`config.mk`:
```
export PLATFORM = ihp-sg13g2
export DESIGN_NAME = unified_mem_arbiter_flat
export DESIGN_NICKNAME = d
export VERILOG_FILES = /design/src/rtl/unified_mem_arbiter_if.sv /design/src/rtl/unified_mem_arbiter.sv /design/src/flat_wrapper.sv
export SDC_FILE = /design/constraint.sdc
export NUM_CORES = 1
export LEC_CHECK = 0
export CORE_AREA = 18 18 99 102
export CTS_CLUSTER_DIAMETER = 50
export CTS_CLUSTER_SIZE = 4
export DETAILED_ROUTE_END_ITERATION = 7
export DIE_AREA = 0 0 117 120
export DONT_BUFFER_PORTS = 1
export PLACE_DENSITY = 0.8
export SLEW_MARGIN = 20
export SYNTH_ARGS = -nofsm -noshare
export SYNTH_HDL_FRONTEND = slang
export SYNTH_SLANG_ARGS = --single-unit
```
`constraint.sdc`:
```
create_clock -name clk -period 1.65 [get_ports clk]
set_input_delay 0.0825 -clock clk [delete_from_list [all_inputs] [get_ports clk]]
set_output_delay 0.0825 -clock clk [all_outputs]
set_load 0.05 [all_outputs]
```
`src/rtl/unified_mem_arbiter_if.sv`:
```
// Memory bus bundle shared by the IF/MEM requesters, the arbiter and the
// downstream memory port.
//
// Handshake: a requester raises its request level (memread / memwrite) and
// holds address, byte enables and write data stable until its resp is 1 for
// one cycle. resp marks completion and qualifies rdata in that same cycle.
// The downstream port follows the same rule, with pmem_read / pmem_write as
// the request level and pmem_resp as the completion pulse.
interface unified_mem_arbiter_if;
    // Instruction-fetch requester (read only)
    logic [15:0] if_memaddr;
    logic        if_memread;
    logic [1:0]  if_mem_byte_enable;
    logic        if_mem_resp;
    logic [15:0] if_mem_rdata;
    // Data-memory requester (read/write)
    logic [15:0] mem_memaddr;
    logic        mem_memread;
    logic        mem_memwrite;
    logic [15:0] mem_mem_wdata;
    logic [1:0]  mem_mem_byte_enable;
    logic        mem_mem_resp;
    logic [15:0] mem_mem_rdata;
    // Downstream memory port
    logic [15:0] pmem_address;
    logic        pmem_read;
    logic        pmem_write;
    logic [15:0] pmem_wdata;
    logic [1:0]  pmem_byte_enable;
    logic        pmem_resp;
    logic [15:0] pmem_rdata;

    // Environment side: both requesters plus the downstream memory
    modport master (
        output if_memaddr, if_memread, if_mem_byte_enable,
        input  if_mem_resp, if_mem_rdata,
        output mem_memaddr, mem_memread, mem_memwrite, mem_mem_wdata, mem_mem_byte_enable,
        input  mem_mem_resp, mem_mem_rdata,
        input  pmem_address, pmem_read, pmem_write, pmem_wdata, pmem_byte_enable,
        output pmem_resp, pmem_rdata
    );

    // Arbiter side
    modport slave (
        input  if_memaddr, if_memread, if_mem_byte_enable,
        output if_mem_resp, if_mem_rdata,
        input  mem_memaddr, mem_memread, mem_memwrite, mem_mem_wdata, mem_mem_byte_enable,
        output mem_mem_resp, mem_mem_rdata,
        output pmem_address, pmem_read, pmem_write, pmem_wdata, pmem_byte_enable,
        input  pmem_resp, pmem_rdata
    );
endinterface

```
`src/rtl/unified_mem_arbiter.sv`:
```
// Two-requester (IF read-only, MEM read/write) to one memory port arbiter.
// Transactions are serialised by a three-state FSM; all downstream request
// signals are registered, responses are forwarded combinationally, and a
// saturating counter bounds how long IF can be starved by MEM priority.
module unified_mem_arbiter #(
    parameter int MEM_PRIORITY    = 1,
    parameter int IF_STARVE_LIMIT = 4
) (
    input  logic                 clk,
    input  logic                 rst,
    unified_mem_arbiter_if.slave bus,
    output logic [1:0]           o_dbg_state
);
    localparam int            CW      = $clog2(IF_STARVE_LIMIT + 1);
    localparam logic [CW-1:0] LIMIT_C = CW'(IF_STARVE_LIMIT);

    typedef enum logic [1:0] {
        IDLE      = 2'd0,
        SERVE_IF  = 2'd1,
        SERVE_MEM = 2'd2
    } state_t;

    state_t        r_state;
    logic [CW-1:0] r_starve_cnt;
    logic          r_last_grant_mem;   // 0 = last grant went to IF
    logic [15:0]   r_pmem_address;
    logic          r_pmem_read;
    logic          r_pmem_write;
    logic [15:0]   r_pmem_wdata;
    logic [1:0]    r_pmem_byte_enable;

    logic w_if_pend;
    logic w_mem_pend;
    logic w_grant_if;
    logic w_grant_mem;

    assign w_if_pend  = bus.if_memread;
    assign w_mem_pend = bus.mem_memread | bus.mem_memwrite;

    // Pick the winner among pending requesters; only acted on in IDLE
    always_comb begin
        w_grant_if  = 1'b0;
        w_grant_mem = 1'b0;
        if (w_if_pend && !w_mem_pend) begin
            w_grant_if = 1'b1;
        end else if (!w_if_pend && w_mem_pend) begin
            w_grant_mem = 1'b1;
        end else if (w_if_pend && w_mem_pend) begin
            if (MEM_PRIORITY != 0) begin
                // MEM wins ties until IF has lost IF_STARVE_LIMIT times in a row
                if (r_starve_cnt == LIMIT_C) w_grant_if  = 1'b1;
                else                         w_grant_mem = 1'b1;
            end else begin
                if (r_last_grant_mem) w_grant_if  = 1'b1;
                else                  w_grant_mem = 1'b1;
            end
        end
    end

    // FSM with registered downstream request and arbitration history
    always_ff @(posedge clk or posedge rst) begin
        if (rst) begin
            r_state            <= IDLE;
            r_starve_cnt       <= '0;
            r_last_grant_mem   <= 1'b0;
            r_pmem_address     <= 16'h0;
            r_pmem_read        <= 1'b0;
            r_pmem_write       <= 1'b0;
            r_pmem_wdata       <= 16'h0;
            r_pmem_byte_enable <= 2'b00;
        end else begin
            case (r_state)
                IDLE: begin
                    if (w_grant_if) begin
                        r_pmem_address     <= bus.if_memaddr;
                        r_pmem_byte_enable <= bus.if_mem_byte_enable;
                        r_pmem_wdata       <= 16'h0;
                        r_pmem_read        <= 1'b1;
                        r_pmem_write       <= 1'b0;
                        r_starve_cnt       <= '0;
                        r_last_grant_mem   <= 1'b0;
                        r_state            <= SERVE_IF;
                    end else if (w_grant_mem) begin
                        r_pmem_address     <= bus.mem_memaddr;
                        r_pmem_byte_enable <= bus.mem_mem_byte_enable;
                        r_pmem_wdata       <= bus.mem_mem_wdata;
                        // Read and write together is illegal: forward the write only
                        r_pmem_read        <= bus.mem_memread & ~bus.mem_memwrite;
                        r_pmem_write       <= bus.mem_memwrite;
                        r_last_grant_mem   <= 1'b1;
                        // Only a MEM grant that beats a waiting IF counts as starvation
                        if (w_if_pend && (r_starve_cnt != LIMIT_C)) begin
                            r_starve_cnt <= r_starve_cnt + CW'(1);
                        end
                        r_state            <= SERVE_MEM;
                    end
                end
                SERVE_IF, SERVE_MEM: begin
                    // Request drops during service are ignored; wait for completion
                    if (bus.pmem_resp) begin
                        r_pmem_read  <= 1'b0;
                        r_pmem_write <= 1'b0;
                        r_state      <= IDLE;
                    end
                end
                default: r_state <= IDLE;
            endcase
        end
    end

    assign bus.pmem_address     = r_pmem_address;
    assign bus.pmem_read        = r_pmem_read;
    assign bus.pmem_write       = r_pmem_write;
    assign bus.pmem_wdata       = r_pmem_wdata;
    assign bus.pmem_byte_enable = r_pmem_byte_enable;

    // Completion is steered to whichever requester owns the port; none in IDLE
    assign bus.if_mem_resp   = bus.pmem_resp & (r_state == SERVE_IF);
    assign bus.mem_mem_resp  = bus.pmem_resp & (r_state == SERVE_MEM);
    assign bus.if_mem_rdata  = bus.pmem_rdata;
    assign bus.mem_mem_rdata = bus.pmem_rdata;

    assign o_dbg_state = r_state;
endmodule

```
`src/flat_wrapper.sv`:
```
// flat-port wrapper written by rule: the top's interface ports become plain ports
module unified_mem_arbiter_flat 
#(
    parameter int MEM_PRIORITY    = 1,
    parameter int IF_STARVE_LIMIT = 4
)
  (clk, rst, o_dbg_state, bus_if_memaddr, bus_if_memread, bus_if_mem_byte_enable, bus_if_mem_resp, bus_if_mem_rdata, bus_mem_memaddr, bus_mem_memread, bus_mem_memwrite, bus_mem_mem_wdata, bus_mem_mem_byte_enable, bus_mem_mem_resp, bus_mem_mem_rdata, bus_pmem_address, bus_pmem_read, bus_pmem_write, bus_pmem_wdata, bus_pmem_byte_enable, bus_pmem_resp, bus_pmem_rdata);
  unified_mem_arbiter_if bus_i ();
  input  logic clk;
  input  logic rst;
  output logic [1:0] o_dbg_state;
  input wire logic [$bits(bus_i.if_memaddr)-1:0] bus_if_memaddr;
  input wire logic [$bits(bus_i.if_memread)-1:0] bus_if_memread;
  input wire logic [$bits(bus_i.if_mem_byte_enable)-1:0] bus_if_mem_byte_enable;
  output wire logic [$bits(bus_i.if_mem_resp)-1:0] bus_if_mem_resp;
  output wire logic [$bits(bus_i.if_mem_rdata)-1:0] bus_if_mem_rdata;
  input wire logic [$bits(bus_i.mem_memaddr)-1:0] bus_mem_memaddr;
  input wire logic [$bits(bus_i.mem_memread)-1:0] bus_mem_memread;
  input wire logic [$bits(bus_i.mem_memwrite)-1:0] bus_mem_memwrite;
  input wire logic [$bits(bus_i.mem_mem_wdata)-1:0] bus_mem_mem_wdata;
  input wire logic [$bits(bus_i.mem_mem_byte_enable)-1:0] bus_mem_mem_byte_enable;
  output wire logic [$bits(bus_i.mem_mem_resp)-1:0] bus_mem_mem_resp;
  output wire logic [$bits(bus_i.mem_mem_rdata)-1:0] bus_mem_mem_rdata;
  output wire logic [$bits(bus_i.pmem_address)-1:0] bus_pmem_address;
  output wire logic [$bits(bus_i.pmem_read)-1:0] bus_pmem_read;
  output wire logic [$bits(bus_i.pmem_write)-1:0] bus_pmem_write;
  output wire logic [$bits(bus_i.pmem_wdata)-1:0] bus_pmem_wdata;
  output wire logic [$bits(bus_i.pmem_byte_enable)-1:0] bus_pmem_byte_enable;
  input wire logic [$bits(bus_i.pmem_resp)-1:0] bus_pmem_resp;
  input wire logic [$bits(bus_i.pmem_rdata)-1:0] bus_pmem_rdata;
  assign bus_i.if_memaddr = bus_if_memaddr;
  assign bus_i.if_memread = bus_if_memread;
  assign bus_i.if_mem_byte_enable = bus_if_mem_byte_enable;
  assign bus_if_mem_resp = bus_i.if_mem_resp;
  assign bus_if_mem_rdata = bus_i.if_mem_rdata;
  assign bus_i.mem_memaddr = bus_mem_memaddr;
  assign bus_i.mem_memread = bus_mem_memread;
  assign bus_i.mem_memwrite = bus_mem_memwrite;
  assign bus_i.mem_mem_wdata = bus_mem_mem_wdata;
  assign bus_i.mem_mem_byte_enable = bus_mem_mem_byte_enable;
  assign bus_mem_mem_resp = bus_i.mem_mem_resp;
  assign bus_mem_mem_rdata = bus_i.mem_mem_rdata;
  assign bus_pmem_address = bus_i.pmem_address;
  assign bus_pmem_read = bus_i.pmem_read;
  assign bus_pmem_write = bus_i.pmem_write;
  assign bus_pmem_wdata = bus_i.pmem_wdata;
  assign bus_pmem_byte_enable = bus_i.pmem_byte_enable;
  assign bus_i.pmem_resp = bus_pmem_resp;
  assign bus_i.pmem_rdata = bus_pmem_rdata;
  unified_mem_arbiter #(.MEM_PRIORITY(MEM_PRIORITY), .IF_STARVE_LIMIT(IF_STARVE_LIMIT)) u_core (.clk(clk), .rst(rst), .bus(bus_i), .o_dbg_state(o_dbg_state));
endmodule
```
After elaboration in Yosys (flattened, before gate mapping):

Cells that the tools add are included.

* add/sub/neg operators: 1
* eq/ne operators: 6
* mux-type cells: 28
* bitwise gates (word level): 5
* reduce and logical (&&, ||, !) cells: 15

Operators with widths (number)
* two-way mux 16 bit: 4
* two-way mux 1 bit: 13
* two-way mux 2 bit: 5
* two-way mux 3 bit: 3
* AND reduction 3 bit: 2
* nonzero test 2 bit: 3
* logical AND 1 bit: 4
* one-hot mux 1 bit (2 select lines): 2
* one-hot mux 2 bit (2 select lines): 1
* AND reduction 2 bit: 2
* adder 3 x 1 -> 3 bit (second input constant): 1
* bitwise AND 1 bit: 3
* equality test 3 bit (second input constant): 1
* inequality test 3 x 1 -> 1 bit (second input constant): 1
* inequality test 3 bit (second input constant): 1
* equality test 2 x 1 -> 1 bit (second input constant): 1
* equality test 2 bit (second input constant): 1
* zero test 1 bit: 2
* zero test 2 bit: 1
* inequality test 2 bit (second input constant): 1
* OR reduction 2 bit: 1
* NOT 1 bit: 1
* OR 1 bit: 1

* register bits after elaboration: 41
* bits of input ports: 74
* output and inout bits: 72

Longest topological paths before layout:

Gate-level depths: netlist of the first run.

* depth in word-level cells: 8
* gate-level depth with buffers: 7
* mapped depth without buffers: 4

Worst setup path after synthesis of the first run:

No wires, ideal clock.

* kind: register -> register
* start: reg u_core.r_state[1] (netlist: u_core.o_dbg_state[1])
* end: reg u_core.r_pmem_wdata[0] (netlist: u_core.bus.pmem_wdata[0])
* arrival: 960 ps
* path slack: 563 ps
* cell stages (with the launch flop): 7
* period minus slack after synthesis: 1087 ps
* cells stage by stage: dfrbpq_1 > nor2_2 > nor2b_2 > buf_8 > nand2_2 > buf_4 > o21ai_1

* longest elaborated chain between the ends: 2

RTL lines
* start, declared: line unified_mem_arbiter.sv:23 `state_t r_state;`
* start signal, assigned: line unified_mem_arbiter.sv:63 `r_state <= IDLE;`
* start signal, assigned: line unified_mem_arbiter.sv:82 `r_state <= SERVE_IF;`
* start signal, assigned: line unified_mem_arbiter.sv:95 `r_state <= SERVE_MEM;`
* zero test 2 bit: line unified_mem_arbiter.sv:72 `case (r_state)`
* AND reduction 2 bit (no source line)
* end signal, assigned: line unified_mem_arbiter.sv:86 `r_pmem_wdata <= bus.mem_mem_wdata;`
* end, declared: line unified_mem_arbiter.sv:29 `logic [15:0] r_pmem_wdata;`

No other way between the ends.
A chain may end at the register's enable or synchronous reset.

Worst setup path after layout of the first run:

* start: reg u_core.r_starve_cnt[0]
* end: reg u_core.r_pmem_byte_enable[0] (netlist: u_core.bus.pmem_byte_enable[0])

* longest elaborated chain between the ends: 7

RTL lines
* start, declared: line unified_mem_arbiter.sv:24 `logic [CW-1:0] r_starve_cnt;`
* start signal, assigned: line unified_mem_arbiter.sv:93 `r_starve_cnt <= r_starve_cnt + CW'(1);`
* equality test 3 bit *: line unified_mem_arbiter.sv:51 `if (r_starve_cnt == LIMIT_C) w_grant_if = 1'b1;`
* two-way mux 1 bit: line unified_mem_arbiter.sv:51
* two-way mux 1 bit: line unified_mem_arbiter.sv:48 `end else if (w_if_pend && w_mem_pend) begin`
* two-way mux 1 bit: line unified_mem_arbiter.sv:46 `end else if (!w_if_pend && w_mem_pend) begin`
* two-way mux 1 bit: line unified_mem_arbiter.sv:44 `if (w_if_pend && !w_mem_pend) begin`
* nonzero test 2 bit (no source line)
* AND reduction 2 bit (no source line)
* end signal, assigned: line unified_mem_arbiter.sv:76 `r_pmem_byte_enable <= bus.if_mem_byte_enable;`
* end signal, assigned: line unified_mem_arbiter.sv:85 `r_pmem_byte_enable <= bus.mem_mem_byte_enable;`
* end, declared: line unified_mem_arbiter.sv:30 `logic [1:0] r_pmem_byte_enable;`

Every way passes the cells marked *; elsewhere a longest branch is shown, timed or not.

==> results of run 1 <==
[cell families after synthesis]
logic type      synth area share [%]
compound gates                 16.56
buf+inv                        13.35
flops                          52.43
mux                           0.4736
simple gates                   17.19
[repair_timing]
| item | CTS | global route |
|---|---|---|
| endpoints found under the setup margin | 0 | 0 |
| hold buffers | 17 | 1 |
| hold endpoints to repair | 17 | 1 |
[path summary, 6_finish.rpt]
| path | to | slack (ns) |
|---|---|---|
| max | u_core.bus.pmem_byte_enable[0] | 0.42 |
| min | u_core.bus.pmem_address[8] | 0.02 |
| max reg2reg | u_core.bus.pmem_byte_enable[0] | 0.42 |
| min reg2reg | u_core.r_starve_cnt[2] | 0.33 |
| max in group asynchronous | u_core.bus.pmem_address[1] | 1.05 |
| min in group asynchronous | u_core.bus.pmem_wdata[8] | 0.15 |
[cell usage after synthesis]
cell      instances
a21o_1            5
a21oi_1          20
a22oi_1          20
and2_1           20
buf_1            38
buf_2             6
buf_4             3
buf_8             1
dfrbpq_1         41
inv_1            21
mux2_1            1
nand2_1          21
nand2_2           1
nand2b_1          3
nand3_1           2
nand3b_1          1
nand4_1           1
nor2_1           22
nor2_2            1
nor2b_1           4
nor2b_2           1
nor3_1            1
nor3_2            1
o21ai_1          19
[metal layers]
metal	share of wire, %	global-route usage, %	up-vias
Metal1	-	-	844
Metal2	51	19.64	750
Metal3	47	13.06	37
Metal4	1.9	0.03489	0
Metal5	0	0	-
[flip-flops by register name (all words and copies together), names as in the netlist]
| register | flops |
|---|---|
| u_core.o_dbg_state | 2 |
| u_core.bus.pmem_read | 1 |
| u_core.bus.pmem_byte_enable | 2 |
| u_core.bus.pmem_write | 1 |
| u_core.bus.pmem_address | 16 |
| u_core.bus.pmem_wdata | 16 |
| u_core.r_starve_cnt | 3 |
[report_power, final]
group	switching, mW	total [mW]	internal (mW)
combinational	0.524	0.846	0.322
sequential	0.892	2.88	1.99
clock	0.221	0.434	0.213
total	1.64	4.16	2.53
[area by class of cell]
| type | instances | area share [%] |
|---|---|---|
| flip-flops and latches | 41 | 49.27 |
| multi-input cells | 144 | 32.18 |
| repair buffers | 42 | 11.62 |
| clock buffers | 9 | 3.204 |
| inverters | 21 | 2.804 |
| clock inverters | 7 | 0.9346 |
==> impl_metrics.ini, run 1 <==
[outcome]
status = finished clean

[min_path]
hold_depth = 2
hold_path_startpoint = bus_mem_memaddr[8]
hp-class = input pin to flip-flop

[timing]
setup_slack_ns = 0.4245
setup-tns-final_ns = 0
worst_pin_slew_ns = 0.3079
setup_viol = 0
slew_violations = 0
fmax_ghz = 0.8160
hold_ws_ns = 0.01821
hold_viol = 0
drv_fanout = 0
relSlewSlack_pct = 87.72
finalCriticalPeriod_ns = 1.226
period_share_pct = 74.28
fin_skew_ns = 0.003843
rsz0062_at_grt = false

[routing]
metal3_length_um = 3734
firstDrtPassIters = 4
num_vias = 1631
post_drt_wl_per_cell_um = 30.11
wl_metal2_um = 4061
wl_metal4_um = 154
viasPerCell = 6.178
drc_errors = 0
wl_um = 7949
drt_iter0_drc = 74
ant_nets = 0

[synth]
synth_top_area_cell = dfrbpq_1
synth_area_um2 = 3832
synth.area.top_cells = dfrbpq_1, buf_1, a22oi_1
synth-seq-cells = 41
syn_inst = 254
yosys_warnings = 1
yosysSeqAreaShare_pct = 52.43
syn_avg_cell_area_um2 = 15.09
synth_cell_types = 24
synth_fp_nets = 328
yosys.area.top_type_share_pct = 52.43

[placed_design]
port_buffers = 0
finalWeightedCongestion = 0.5711
place_area_um2 = 3614
post-place-cells = 230
pre_cts_ws_ns = 0.4547
hpwl_um = 6118

[worst_setup_path]
required_ns = 1.75
arrival_ns = 1.32
path_buf_inv = 2
path_class = flip-flop to flip-flop
cp_top_family = compound AO/OA/AOI/OAI gates
critical-path-slowest-cell = dfrbpq_1
critPathLaunch = u_core.r_starve_cnt[0]
cpMostUsedCell = a22oi_1
slowest_delay_ns = 0.24
path_max_fanout = 7
path_depth = 6
cp_cell_sequence = nor2_1 -> a22oi_1 -> buf_2 -> buf_1 -> a22oi_1 -> a21oi_1
r2r-start = u_core.r_starve_cnt[0]
cp-start-kind = flip-flop
end_kind = flip-flop
r2r_cells = 6

[floorplanning]
rows = 21
dieHeight_um = 120
start_util_pct = 59.86
die_w_um = 117
ioPinCount = 146
die_area_um2 = 14040
coreArea_um2 = 6401
taps = 0

[pwr]
power_leakage_nw = 172.1
finalPower_mw = 4.163
pwr_density_cell_nw_per_um2 = 1021
vdd_ir_drop_max_mv = 12.22

[global_routing]
grt_max_degree = 25
grt_pass1_vias = 1633
gr-usage-all-layers_pct = 7.954
grt_first_pass_wirelength_um = 11820
grt-ovfl-total = 0
antenna_found_initial = 0

[clocking]
clkSinkCount = 41
cts_resized = 0
cts_buffers = 9
h-tree-depth = 3
cts-root-buf = buf_4
cts_tree = done
clock_tree.buffer_depth = 2
clock_latency_ns = 0.22
clkTransAtPathRegs_ns = 0.04
cts_setup_buffers = 0

[final_layout]
final_cells = 264
fin_nets = 333
layout.cells.most_common = dfrbpq_1
final_area_um2 = 4077
fillers = 310
final_util_pct = 63.69
regArea_um2 = 2009
antenna_cells = 0
multi_input_area_um2 = 1312
syn2layout_area_growth_pct = 6.392
layout_common_cells = dfrbpq_1, inv_1, nor2_1
drive_gt1_share_pct = 6.061

[flow_run]
cap_violations = 0
No activity file was read; power rests on OpenSTA's default activity.
==> run 2, diff against run 1 <==
==> constraint.sdc (replaced) <==
create_clock -name clk -period 1.2 [get_ports clk]
set_input_delay 0.06 -clock clk [delete_from_list [all_inputs] [get_ports clk]]
set_output_delay 0.06 -clock clk [all_outputs]
set_load 0.05 [all_outputs]
==> impl_metrics.ini, run 2 (synthesis results as in run 1) <==
[outcome]
status = finished clean

[floorplanning]
taps = 0
rows = 21
dieHeight_um = 120
die_area_um2 = 14040
die_w_um = 117
ioPinCount = 146
start_util_pct = 59.86
coreArea_um2 = 6401

[final_layout]
layout_common_cells = dfrbpq_1, dlygate4sd3_1, inv_1
drive_gt1_share_pct = 6.545
antenna_cells = 0
final_area_um2 = 4269
final_util_pct = 66.70
layout.cells.most_common = dfrbpq_1
fin_nets = 344
syn2layout_area_growth_pct = 11.41

[timing]
fin_skew_ns = 0.004471
finalCriticalPeriod_ns = 1.081
drv_fanout = 0
rsz0062_at_grt = false
relSlewSlack_pct = 89.69
slew_violations = 0
setup-tns-final_ns = 0
hold_viol = 0
fmax_ghz = 0.9253
period_share_pct = 90.06
setup_viol = 0
worst_pin_slew_ns = 0.2585

[pwr]
combPwrFrac_pct = 20.8
pwr_density_cell_nw_per_um2 = 1355
swShare_pct = 39.45
intPower_mw = 3.503
vdd_ir_drop_max_mv = 16.04
finalPower_mw = 5.786
p_switching_mw = 2.283
p_clk_share_pct = 10.6
p_seq_share_pct = 68.6
power_leakage_nw = 162.7

[worst_setup_path]
cp_cell_sequence = nor2_1 -> a22oi_1 -> nand2_2 -> buf_1 -> o21ai_1
slowest_delay_ns = 0.23
cp-start-kind = flip-flop
rrSetupSlack_ns = 0.12
critical-path-slowest-cell = dfrbpq_1
required_ns = 1.28
r2r-start = u_core.r_starve_cnt[0]
path_class = flip-flop to flip-flop
path_max_fanout = 6
end_kind = flip-flop
arrival_ns = 1.16
critPathLaunch = u_core.r_starve_cnt[0]

[global_routing]
grt_max_degree = 25
grt-ovfl-total = 0
antenna_found_initial = 0
grt_pass1_vias = 1700
grt_first_pass_wirelength_um = 12670
gr-usage-all-layers_pct = 8.475

[clocking]
clkSinkCount = 41
clock_latency_ns = 0.22
cts_buffers = 9
clkTransAtPathRegs_ns = 0.04
cts_setup_buffers = 0
cts_tree = done
h-tree-depth = 3
clock_tree.buffer_depth = 2
cts-root-buf = buf_4

[placed_design]
finalWeightedCongestion = 0.5659
port_buffers = 0
place_area_um2 = 3605
hpwl_um = 6162

[routing]
drc_errors = 0
wl_um = 8507
num_vias = 1704
ant_nets = 0
drt_iter0_drc = 108
viasPerCell = 6.196
firstDrtPassIters = 5
post_drt_wl_per_cell_um = 30.93

[min_path]
hp-class = input pin to flip-flop
hold_path_startpoint = bus_mem_memaddr[11]

[flow_run]
cap_violations = 0
[run 2: changes by cell type in the layout (fill, tap and decap cells not counted)]
cell / change
buf_1: -2
inv_1: -1
buf_2: +1
dlygate4sd3_1: +12
inv_2: +1
[run 2: repair_timing]
action / in CTS / in global routing
hold buffers: 28 / 2
setup endpoints to repair: 0 / 2
gates resized for setup: 0 / 3
hold endpoints to repair: 28 / 2
[run 2: path summary, 6_finish.rpt]
path,end,cells past startpoint
worst max-delay path,u_core.bus.pmem_wdata[4],5
worst min-delay path,u_core.bus.pmem_address[11],2
worst max register to register,u_core.bus.pmem_wdata[4],5
worst min register to register,u_core.o_dbg_state[1],1
max in group asynchronous,u_core.o_dbg_state[0],2
min in group asynchronous,u_core.bus.pmem_wdata[13],1
[run 2: metal layers]
metal	GRT usage, %	vias up	routed length [µm]
Metal3	12.43	39	3800
Metal5	0	-	0
Metal4	0.03489	0	267
Metal1	-	871	-
Metal2	22.99	794	4438
[run 2: critical path, delay by kind of cell (launching register included)]
kind / cells / cell delay (ns)
AND/OR/NAND/NOR: 2 / 0.19
buffers and inverters: 1 / 0.16
flip-flops: 1 / 0.23
AO/OA/AOI/OAI: 2 / 0.36
[run 2: metrics by stage]
step                cells  hold slack [ns]  worst slack, ns
floorplan             254           0.1588           0.1133
global placement      229           0.1203           0.2044
detailed placement    229           0.1203           0.1162
CTS                   273        0.0007375         0.003678
global route          275         0.001883          0.01983
finish                275         0.007474           0.1193
[run 2: layout make-up]
class / count / area, µm²
Sequential cell: 41 / 2009
Fill cell: 307 / 2132
Timing Repair Buffer: 53 / 664.1
Multi-Input combinational cell: 144 / 1312
Clock buffer: 9 / 130.6
Clock inverter: 7 / 38.10
Inverter: 21 / 116.1
[run 2: power groups by stage]
stage                     Clock (mW)  Sequential (mW)  Combinational [mW]
final                          0.615             3.97                1.20
after detailed placement           0             4.00                1.12
after global placement             0             3.99                1.06
after floorplan                    0             3.91                1.00
after CTS                      0.615             3.98                1.18
after global routing           0.685             4.04                1.36
